File: src/rtl/mu0_control.sv
// Fetch/execute sequencer for the 12-bit MU0 datapath: drives mux selects,
// register enables and memory strobes, with optional memory wait states.
module mu0_control #(
  parameter int WAIT_STATES = 0,
  parameter int CNT_W       = 16
) (
  input  logic             Clk,
  input  logic             Reset,
  input  logic [3:0]       F,
  input  logic             N,
  input  logic             Z,
  output logic             Addr_sel,
  output logic             X_sel,
  output logic             Y_sel,
  output logic [1:0]       ALU_fn,
  output logic             PC_En,
  output logic             IR_En,
  output logic             Acc_En,
  output logic             Mem_rd,
  output logic             Mem_wr,
  output logic             Fetch,
  output logic             Halted,
  output logic [CNT_W-1:0] Instr_cnt
);

  typedef enum logic [1:0] {
    S_FETCH = 2'd0,
    S_EXEC  = 2'd1,
    S_HALT  = 2'd2
  } state_t;

  localparam logic [3:0] WC_LAST = 4'(WAIT_STATES);

  localparam logic [1:0] FN_Y    = 2'b00;
  localparam logic [1:0] FN_ADD  = 2'b01;
  localparam logic [1:0] FN_INC  = 2'b10;
  localparam logic [1:0] FN_SUB  = 2'b11;

  state_t             state_q, state_d;
  logic [3:0]         wc_q, wc_d;
  logic [CNT_W-1:0]   cnt_q, cnt_d;
  logic               last;

  assign last      = (wc_q == WC_LAST);
  assign Instr_cnt = cnt_q;

  always_ff @(posedge Clk) begin
    if (Reset) begin
      state_q <= S_FETCH;
      wc_q    <= 4'd0;
      cnt_q   <= '0;
    end else begin
      state_q <= state_d;
      wc_q    <= wc_d;
      cnt_q   <= cnt_d;
    end
  end

  always_comb begin
    state_d  = state_q;
    wc_d     = wc_q;
    cnt_d    = cnt_q;
    Addr_sel = 1'b0;
    X_sel    = 1'b0;
    Y_sel    = 1'b0;
    ALU_fn   = FN_Y;
    PC_En    = 1'b0;
    IR_En    = 1'b0;
    Acc_En   = 1'b0;
    Mem_rd   = 1'b0;
    Mem_wr   = 1'b0;
    Fetch    = 1'b0;
    Halted   = 1'b0;

    unique case (state_q)
      S_FETCH: begin
        // PC+1 is computed every cycle but only loaded on the final wait cycle
        Addr_sel = 1'b0;
        Mem_rd   = 1'b1;
        X_sel    = 1'b1;
        ALU_fn   = FN_INC;
        Fetch    = 1'b1;
        if (last) begin
          IR_En   = 1'b1;
          PC_En   = 1'b1;
          state_d = S_EXEC;
          wc_d    = 4'd0;
        end else begin
          wc_d = wc_q + 4'd1;
        end
      end

      S_EXEC: begin
        if (F[3:2] == 2'b00) begin
          Addr_sel = 1'b1;
          unique case (F[1:0])
            2'd0: begin
              Mem_rd = 1'b1;
              Y_sel  = 1'b0;
              ALU_fn = FN_Y;
              Acc_En = last;
            end
            2'd1: begin
              Mem_wr = 1'b1;
            end
            2'd2: begin
              Mem_rd = 1'b1;
              X_sel  = 1'b0;
              Y_sel  = 1'b0;
              ALU_fn = FN_ADD;
              Acc_En = last;
            end
            default: begin
              Mem_rd = 1'b1;
              X_sel  = 1'b0;
              Y_sel  = 1'b0;
              ALU_fn = FN_SUB;
              Acc_En = last;
            end
          endcase
          if (last) begin
            state_d = S_FETCH;
            wc_d    = 4'd0;
            cnt_d   = cnt_q + CNT_W'(1);
          end else begin
            wc_d = wc_q + 4'd1;
          end
        end else if (F == 4'd4 || F == 4'd5 || F == 4'd6) begin
          // Jumps never touch memory, so they ignore the wait counter
          Y_sel  = 1'b1;
          ALU_fn = FN_Y;
          if (F == 4'd4)      PC_En = 1'b1;
          else if (F == 4'd5) PC_En = ~N;
          else                PC_En = ~Z;
          state_d = S_FETCH;
          wc_d    = 4'd0;
          cnt_d   = cnt_q + CNT_W'(1);
        end else begin
          state_d = S_HALT;
          wc_d    = 4'd0;
          cnt_d   = cnt_q + CNT_W'(1);
        end
      end

      S_HALT: begin
        Halted = 1'b1;
      end

      default: begin
        state_d = S_FETCH;
        wc_d    = 4'd0;
      end
    endcase
  end

endmodule

File: config.mk
export PLATFORM = ihp-sg13g2
export DESIGN_NAME = mu0_control
export DESIGN_NICKNAME = d
export VERILOG_FILES = /design/src/rtl/mu0_control.sv
export SDC_FILE = /design/constraint.sdc
export NUM_CORES = 1
export LEC_CHECK = 0
export BUFFER_PORTS_ARGS = -buffer_cell sg13g2_buf_4
export CAP_MARGIN = 5
export CORE_ASPECT_RATIO = 1.25
export CORE_MARGIN = 20
export CORE_UTILIZATION = 45
export DETAILED_ROUTE_END_ITERATION = 7
export GPL_TIMING_DRIVEN = 0
export MAX_ROUTING_LAYER = Metal4
export PLACE_DENSITY = 0.69
export SLEW_MARGIN = 20
export SYNTH_ARGS = -nofsm -noshare
export SYNTH_HDL_FRONTEND = slang
export SYNTH_SLANG_ARGS = --single-unit
File: constraint.sdc
create_clock -name Clk -period 3.5 [get_ports Clk]
set_input_delay 0.175 -clock Clk [delete_from_list [all_inputs] [get_ports Clk]]
set_output_delay 0.175 -clock Clk [all_outputs]
set_load 0.1 [all_outputs]
==> impl_results.md, run 1 <==
* Status: completed
* Worst Setup SP: state_q[0]
* Critical Path Fanout Max at 8
* Final std cells w/o fill at approximately 220
* Post-CTS Setup Bufs at 0
* Dpl ws at 2.10 ns
* Critical path required time at ~3.3 ns
* Drt pass-1 iters at 4
* Clock slew seen by the registers of the worst setup and hold paths at ~0.05 ns
* Total global routing overflow at 0
* Die ar. at 0.0129 sq mm
* CTS Hold Bufs at 0
* Starting Density at between 40% and 50%
* Die width at roughly 110 um
* Leakage power at 0.141 uW
* Post-route antenna net violation count at 0
* Ys flop type: dfrbpq_1
* Fin. Hold Viols at 0
* Max-fanout violation count at 0
* Final setup violation count at 0
* Final nets at around 230
* Area grow syn2layout at 31.4%
* Largest net degree at the start of global routing at 9
* DR vias at roughly 1,200
* Die Y at ~120 um
* Worst hold endpoint: state_q[1]
* DR WL/cell at 22.9 um
* Setup ws final at between 2 and 2.5 ns
* Pint at around 430 uW
* Peak VDD IR at between 2000 and 3000 uV
* Worst r2r dst: Instr_cnt[9]
* Total GRT Usage at between 8 and 9%
* Max-cap violations at 0
* Final Cycle Share at between 40% and 50%
* RSZ-0062 raised after global routing: false
* HPWL Detailed at 4080 um
* Syn Inst Count at 156
* Worst R2R Setup Slack at about 2.2 ns
* Starting DRC count in detailed routing at 55
* Placement row count at 21
* TritonCTS Buffers at 5
* # fillers at roughly 280
* TritonCTS clock tree: done
* I/O Pins at 36
* Slew headroom at about nine tenths
* Placed cell area at 0.00312 sq mm
* PortBufs at 34
* Mapped Avg Cell Area at 15.6 sq um
* CP Capture Type: primary output
* Worst hold start: F[3]
* Worst-Skew Late Latency at about 0.19 ns
* Setup CP Type: flip-flop to primary output
* Mean number of vias per cell at ~5.6
* Well Taps at 0
* Comb power frac at between 10% and 20%
* Pwr dens at between 150 and 200 mW/mm^2
* Worst Hold Class: primary input to flip-flop
* Seq. cell area at roughly 0.0011 sq mm
* Multi-input logic area at approximately 0.0012 sq mm
* Final WL at 5100 um
* Seq/Total Area, Yosys at ~44%
* R2R Path Start: wc_q[0]
* Antenna Cells at 0
* Tmin final at around 1.4 ns
* DRC Markers at 0
* Clock Sinks at 22
* Distinct cells, synth at 28
* Part of the power in registers at 61.1%
* Initial antenna violation count at 0
* Warnings, synthesis at 1
* Final instance area at between 0.003 and 0.004 sq mm
* Clock Tree Buf Depth at 2
* Crit path DAT at 1.25 ns
* Vias in the first global route at 1,276
* Worst-Margin Slew at 0.281 ns
* FMAX at about 700 MHz
* Clock Tree Root: buf_4
* Skew final at a little under 0.008 ns
* Worst r2r path cells at 7
* Resized Gates After CTS at 0
* Startpoint class of the critical path: flip-flop
* Cell area after synthesis at approximately 0.0024 sq mm
* Routability Congestion at between 0.6 and 0.7
* Core Region at 0.00518 sq mm
* Synth Register Bits at 22
* Htree depth at 2
* Setup TNS at 0 ns
* Placed insts at approximately 220
* First-pass GRT wire length at roughly 8200 um
* Clk pwr share at approximately a fifth
* Hold Path Stages at 4
* Psw at 142 uW
* Final Util at about three fifths
* Fin. max-slew vios at 0
* Layout cell share with drive strength beyond 1 at around 21%
* Net Sw Frac at around a quarter
-- state kept, by name, indices dropped and copies added, names as in the netlist --
signal,flops
Instr_cnt,16
state_q,2
wc_q,4
-- area by class of cell --
type	instances	area share, %
clock inverter	2	0.340
clock buffer	5	2.27
multi-input combinational	117	38.1
tie	22	4.99
sequential	22	33.7
buffer	8	2.78
inverter	8	1.36
timing repair buffer	39	16.5
-- stage by stage --
stage	hold slack, ns	total power, uW
global route	0.267	593
finish	0.258	573
global placement	0.321	463
CTS	0.247	576
detailed placement	0.326	465
floorplan	0.308	432
-- cells by family (layout without fill, tap and decap cells) --
group                     count (synthesis)  after routing  share of synthesized area [%]
and+or+nand+nor                          78             78                           31.0
AOI/OAI and AO/OA                        27             27                           10.7
DFF                                      22             22                           44.2
buffers and inverters                    16             62                           5.44
muxes                                     8              8                           5.96
xor gates and xnor gates                  4              4                           2.38
other                                     1             22                          0.298
-- worst max-delay path by stage --
stage,endpoint,cells past startpoint,slack (ns)
after floorplan,Y_sel,2,1.68
after global placement,Instr_cnt[15],4,2.23
after detailed placement,state_q[0],7,2.10
after CTS,ALU_fn[1],5,2.07
after global routing,ALU_fn[1],5,1.98
final,ALU_fn[1],5,2.07
-- critical path: stages, from the launching register on --
cell and delay (ns):
dfrbpq_1 0.26, nand2b_1 0.20, nand2b_1 0.18, inv_1 0.12, a21o_1 0.13, buf_4 0.16
-- power by group through the flow --
stage	Combinational [uW]	Clock [uW]	Sequential, uW
after floorplan	69.8	0	363
after global placement	109	0	354
after detailed placement	111	0	354
after CTS	111	115	350
after global routing	117	126	350
final	110	112	350
-- synthesized netlist by cell type (2+ instances only) --
cell | number | area (sq um)
nor2_1 | 16 | 116
nor3_1 | 4 | 36.3
a21o_1 | 3 | 38.1
nor4_1 | 4 | 43.5
inv_1 | 8 | 43.5
or3_2 | 2 | 29.0
nand3_1 | 6 | 54.4
buf_4 | 2 | 29.0
a21oi_1 | 13 | 118
o21ai_1 | 10 | 90.7
dfrbpq_1 | 22 | 1080
nand2b_1 | 3 | 27.2
or3_1 | 6 | 76.2
buf_1 | 5 | 36.3
mux2_1 | 8 | 145
nand2_1 | 5 | 36.3
and2_1 | 5 | 45.4
nand4_1 | 4 | 43.5
xnor2_1 | 2 | 29.0
or2_1 | 4 | 36.3
xor2_1 | 2 | 29.0
nor2b_1 | 11 | 99.8
or4_1 | 6 | 87.1
-- cells in the final DEF (no fill, tap or decap), drive strengths merged, types with 3 or more instances in the layout --
cell,count
nor2b,11
nand2b,3
dfrbpq,22
nor4,4
inv,10
or3,8
nand4,4
a21o,4
tiehi,22
nor2,16
or2,5
or4,6
a21oi,13
and2,5
o21ai,10
mux2,8
nor3,4
nand2,5
nand3,6
buf,52
-- routing by layer --
layer	vias up	global-route usage (%)	wire [um]
Metal1	666	-	-
Metal3	32	7.50	1830
Metal2	542	18.0	3160
Metal4	0	0	110
Metal5	-	-	0
No activity file was read; power rests on OpenSTA's default activity.
==> run 2, diff against run 1 <==
==> constraint.sdc (replaced) <==
create_clock -name Clk -period 1.35 [get_ports Clk]
set_input_delay 0.0675 -clock Clk [delete_from_list [all_inputs] [get_ports Clk]]
set_output_delay 0.0675 -clock Clk [all_outputs]
set_load 0.1 [all_outputs]
==> run 2 against run 1 <==
Net effect:
- largest cell class unchanged
- global-route usage down 0.22 points
- die area unchanged
- routed wire length up 0.92%
- cell count up 2.2%
- clock power rose to 2.7 times the previous value
- sequential power rose to 2.6 times the previous value
==> impl_results.md, run 2 (synthesis gave the netlist of run 1 again) <==
* Worst hold endpoint: Instr_cnt[2]
* Initial antenna violation count at 0
* Total GRT Usage at a little over 8%
* FMAX at between 700 and 800 MHz
* Clock slew seen by the registers of the worst setup and hold paths at roughly 0.05 ns
* Final WL at roughly 5100 um
* RSZ-0062 raised after global routing: false
* Total power at between 1000 and 1500 uW
* Worst R2R Setup Slack at 0.07 ns
* Fin. max-slew vios at 0
* TritonCTS clock tree: done
* Peak VDD IR at approximately 4300 uV
* Core Region at between 0.005 and 0.006 sq mm
* Area grow syn2layout at 35.0%
* Skew final at 0.00641 ns
* Vias in the first global route at around 1,300
* CP Capture Type: flip-flop
* Die Y at about 120 um
* Flip-flop count of the largest register after layout at 16
* Tmin final at ~1.3 ns
* Status: completed
* Slew headroom at just over 90%
* I/O Pins at 36
* Routability Congestion at 0.593
* First-pass GRT wire length at between 8000 and 9000 um
* Critical Path Fanout Max at 8
* Startpoint class of the critical path: flip-flop
* Total global routing overflow at 0
* Hold Path Stages at 3
* Well Taps at 0
* Leakage power at about 0.14 uW
* Starting Density at approximately 47%
* Post-route antenna net violation count at 0
* HPWL Detailed at 3990 um
* Placement row count at 21
* Clock Tree Root: buf_4
* Crit path DAT at between 1 and 1.5 ns
* # fillers at approximately 270
* Max-fanout violation count at 0
* Htree depth at 2
* Worst-Skew Late Latency at 0.19 ns
* Antenna Cells at 0
* Worst r2r dst: Instr_cnt[9]
* Fin. Hold Viols at 0
* Starting DRC count in detailed routing at 98
* Setup CP Type: flip-flop to flip-flop
* Pwr dens at 456 mW/mm^2
* Clock Tree Buf Depth at 2
* DR vias at approximately 1,300
* Mean number of vias per cell at between 5 and 6
* Commonest non-fill, non-tap cell in the layout: buf_4
* Worst-Margin Slew at around 0.23 ns
* Largest net degree at the start of global routing at 9
* Die width at between 100 and 150 um
* R2R Path Start: wc_q[0]
* Drt pass-1 iters at 4
* Die ar. at roughly 0.013 sq mm
* Worst r2r path cells at 7
* Max-cap violations at 0
* DRC Markers at 0
* PortBufs at 34
* Final Util at 63.5%
* Final nets at roughly 240
* Commonest cells after routing, fill and taps aside: buf_4, tiehi, nor2_1
* Critical path required time at 1.41 ns
* Final setup violation count at 0
* Final Cycle Share at between 90% and 100%
* Clock Sinks at 22
* Worst hold start: Reset
* DR WL/cell at around 23 um
* Worst Hold Class: primary input to flip-flop
* TritonCTS Buffers at 5
* Layout cell share with drive strength beyond 1 at a little over a quarter
-- run 2: cell count changes in the layout (fill, tap and decap cells not counted), moves of 2 or more --
| cell | previous run | this run |
|---|---|---|
| dfrbpq_1 | 22 | 13 |
| and2_2 | 0 | 2 |
| and2_1 | 5 | 3 |
| buf_1 | 10 | 14 |
| dfrbpq_2 | 0 | 9 |
-- run 2: timing repair --
action / in CTS / in global routing
endpoints found under the setup margin: 5 / 4
gates cloned: 0 / 0
pin swaps: 0 / 1
hold buffers: 0 / 0
gates resized for setup: 1 / 2
setup buffers: 1 / 3
-- run 2: per-layer routing --
| layer | global-route usage (%) | vias to the layer above | routed length, um | part of all wire, % |
|---|---|---|---|---|
| Metal1 | - | 682 | - | - |
| Metal2 | 17.6 | 565 | 3080 | 60 |
| Metal3 | 7.10 | 38 | 1840 | 36 |
| Metal4 | 0.196 | 0 | 228 | 4.4 |
| Metal5 | - | - | 0 | 0 |
-- run 2: how the worst max path moves through the flow --
| stage | endpoint | slack (ns) | start |
|---|---|---|---|
| finish | Instr_cnt[9] | 0.07 | wc_q[0] |
| global route | Instr_cnt[15] | 0.004 | Instr_cnt[2] |
| CTS | Instr_cnt[9] | 0.01 | wc_q[0] |
| detailed placement | Instr_cnt[9] | -0.01 | wc_q[0] |
| global placement | Instr_cnt[15] | 0.08 | state_q[0] |
| floorplan | Mem_rd | -0.02 | state_q[1] |
-- run 2: stage by stage --
step	setup TNS, ns	hold slack, ns	cell area [sq um]	cells	worst slack [ns]
6_report	0	0.127	3290	228	0.0705
5_1_grt	0	0.115	3290	228	0.00432
4_1_cts	0	0.120	3260	225	0.0122
3_5_place_dp	-0.0185	0.320	3160	216	-0.0124
3_3_place_gp	0	0.318	3120	211	0.0808
2_1_floorplan	-0.0219	0.252	2630	177	-0.0219
-- run 2: area by class of cell --
class                           count  area [sq um]  share of cell area (%)
Tie cell                           22           160                    4.85
Clock inverter                      2          10.9                   0.331
Clock buffer                        6          79.8                    2.43
Multi-Input combinational cell    117          1250                    37.9
Timing Repair Buffer               43           566                    17.2
Sequential cell                    22          1090                    33.3
Inverter                            8          43.5                    1.32
Buffer                              8          88.9                    2.70
-- run 2: worst max-delay path, stage by stage (launching register included) --
cell	delay [ns]
dfrbpq_2	0.21
or4_1	0.21
buf_4	0.10
a21o_2	0.17
buf_8	0.09
buf_4	0.09
or4_1	0.19
a21oi_1	0.08
-- run 2: power by group --
| group | internal, uW | switching, uW | total [uW] |
|---|---|---|---|
| Combinational | 82.9 | 207 | 290 |
| Clock | 149 | 150 | 299 |
| Sequential | 898 | 12.4 | 910 |
==> run 3, diff against run 2 <==
--- a/config.mk
+++ b/config.mk
@@ -13,7 +13,7 @@
 export DETAILED_ROUTE_END_ITERATION = 7
 export GPL_TIMING_DRIVEN = 0
 export MAX_ROUTING_LAYER = Metal4
-export PLACE_DENSITY = 0.69
+export PLACE_DENSITY = 0.72
 export SLEW_MARGIN = 20
 export SYNTH_ARGS = -nofsm -noshare
 export SYNTH_HDL_FRONTEND = slang
==> run 3 against run 2 <==
Net effect:
- sequential share of layout area decreased by 0.073 points
- via count decreased by 2.2%
- count of clock-buffer cells in the layout unchanged
- fmax increased by 0.26%
- routed wire length increased by 1.3%
- cell count unchanged
- critical endpoint is now Instr_cnt[15]
- largest cell class unchanged
- largest power group unchanged
==> impl_results.md, run 3 (synthesis gave the netlist of run 1 again) <==
* Pwr dens at around 450 mW/mm^2
* Placement row count at 21
* Crit path DAT at 1.35 ns
* Fin. max-slew vios at 0
* Die Y at about 120 um
* Routability Congestion at around 0.6
* Total GRT Usage at 8.36%
* Worst hold start: F[3]
* Slew headroom at 90.2%
* Placed cell area at 0.00316 sq mm
* Max-fanout violation count at 0
* Layout cell share with drive strength beyond 1 at between 20 and 30%
* Peak VDD IR at 3230 uV
* Worst-Skew Late Latency at between 0.15 and 0.2 ns
* CP Cell Sequence: nand3_1, buf_1, buf_1, or2_1, nor4_1, mux2_1
* Area grow syn2layout at 35.3%
* Total global routing overflow at 0
* Critical Path Fanout Max at 8
* Core Region at between 0.005 and 0.006 sq mm
* CP top delay family: simple AND/OR/NAND/NOR gates
* R2R Path Start: Instr_cnt[2]
* Setup TNS at 0 ns
* Fin. Hold Viols at 0
* PortBufs at 34
* Critical Path Most Common Cell: buf_1
* CTS Hold Bufs at 0
* Well Taps at 0
* Slowest stage delay, CP at ~0.22 ns
* Initial antenna violation count at 0
* Final setup violation count at 0
* DR vias at 1,257
* Startpoint class of the critical path: flip-flop
* Skew final at ~0.0042 ns
* I/O Pins at 36
* Final instance area at around 0.0033 sq mm
* Starting Density at 47.0%
* Post-route antenna net violation count at 0
* DRC Markers at 0
* HPWL Detailed at 4170 um
* Worst Setup SP: Instr_cnt[2]
* # fillers at approximately 280
* Vias in the first global route at between 1,000 and 1,500
* Critical path required time at roughly 1.4 ns
* Leakage power at around 0.14 uW
* Final Cycle Share at a little over nine tenths
* TritonCTS Buffers at 5
* Clock slew seen by the registers of the worst setup and hold paths at 0.05 ns
* Final WL at roughly 5200 um
* Worst Path Buf+Inv at 2
* Drt pass-1 iters at 4
* Starting DRC count in detailed routing at 74
* Final nets at 235
* First-pass GRT wire length at between 8000 and 9000 um
* DR WL/cell at roughly 23 um
* Tmin final at 1.28 ns
* Flip-flop count of the largest register after layout at 16
* Worst Hold Class: primary input to flip-flop
* Antenna Cells at 0
* Die ar. at approximately 0.013 sq mm
* Setup CP Type: flip-flop to flip-flop
* Htree depth at 2
* Die width at 106 um
* Clock Tree Buf Depth at 2
* Status: completed
* Commonest cells after routing, fill and taps aside: buf_4, tiehi, nor2_1
* Placed insts at around 220
* RSZ-0062 raised after global routing: false
* Clock Tree Root: buf_4
* CP Capture Type: flip-flop
* Max-cap violations at 0
* Final std cells w/o fill at 228
* Worst-Margin Slew at approximately 0.25 ns
* Critical Path Slowest Stage Cell: dfrbpq_1
* Clock Sinks at 22
* Largest net degree at the start of global routing at 9
* TritonCTS clock tree: done
* Mean number of vias per cell at approximately 5.5
* FMAX at approximately 780 MHz
* Commonest non-fill, non-tap cell in the layout: buf_4
[run 3: report_power, final]
part | switching [uW] | total [uW] | internal, uW
registers | 11.6 | 910 | 898
logic | 209 | 292 | 83.0
clock network | 146 | 295 | 149
[run 3: path summary, 6_finish.rpt]
| path | endpoint | slack [ns] | cells past startpoint |
|---|---|---|---|
| max reg2reg | Instr_cnt[15] | 0.07 | 6 |
| min | state_q[1] | 0.15 | 4 |
| max | Instr_cnt[15] | 0.07 | 6 |
| min reg2reg | wc_q[3] | 0.34 | 2 |
[run 3: worst min-delay path, cell delays in order]
cell and delay [ns]:
buf_4 0.07, a21oi_1 0.05, o21ai_1 0.06, nor2b_1 0.07
[run 3: metrics by stage]
step / util, % / setup slack (ns) / hold WS [ns] / total power [uW]
2_1_floorplan: - / -0.0219 / 0.252 / 1130
3_3_place_gp: 60.3 / 0.0613 / 0.316 / 1210
3_5_place_dp: 61.0 / 0.00828 / 0.328 / 1210
4_1_cts: 62.9 / 0.00912 / 0.139 / 1510
5_1_grt: 63.6 / 0.0174 / 0.136 / 1540
6_report: 63.6 / 0.0737 / 0.145 / 1500
[run 3: area by class of cell]
| cell class | count | area, sq um | share of cell area (%) |
|---|---|---|---|
| inverter | 8 | 43.5 | 1.32 |
| sequential | 22 | 1090 | 33.2 |
| clock inverter | 2 | 10.9 | 0.330 |
| clock buffer | 6 | 79.8 | 2.42 |
| buffer | 8 | 88.9 | 2.70 |
| tie | 22 | 160 | 4.84 |
| multi-input combinational | 117 | 1250 | 37.8 |
| timing repair buffer | 43 | 573 | 17.4 |
[run 3: repair_timing]
action	in CTS	in global routing
pin swaps	0	1
setup buffers	1	3
gates resized for setup	1	2
setup endpoints to repair	5	4
cloned	0	0
[run 3: layer usage]
layer   vias up  global-route usage, %  wire (um)
Metal1      681                      -          -
Metal5        -                      -          0
Metal4        0                      0         52
Metal2      558                   17.3       3230
Metal3       18                   7.96       1930
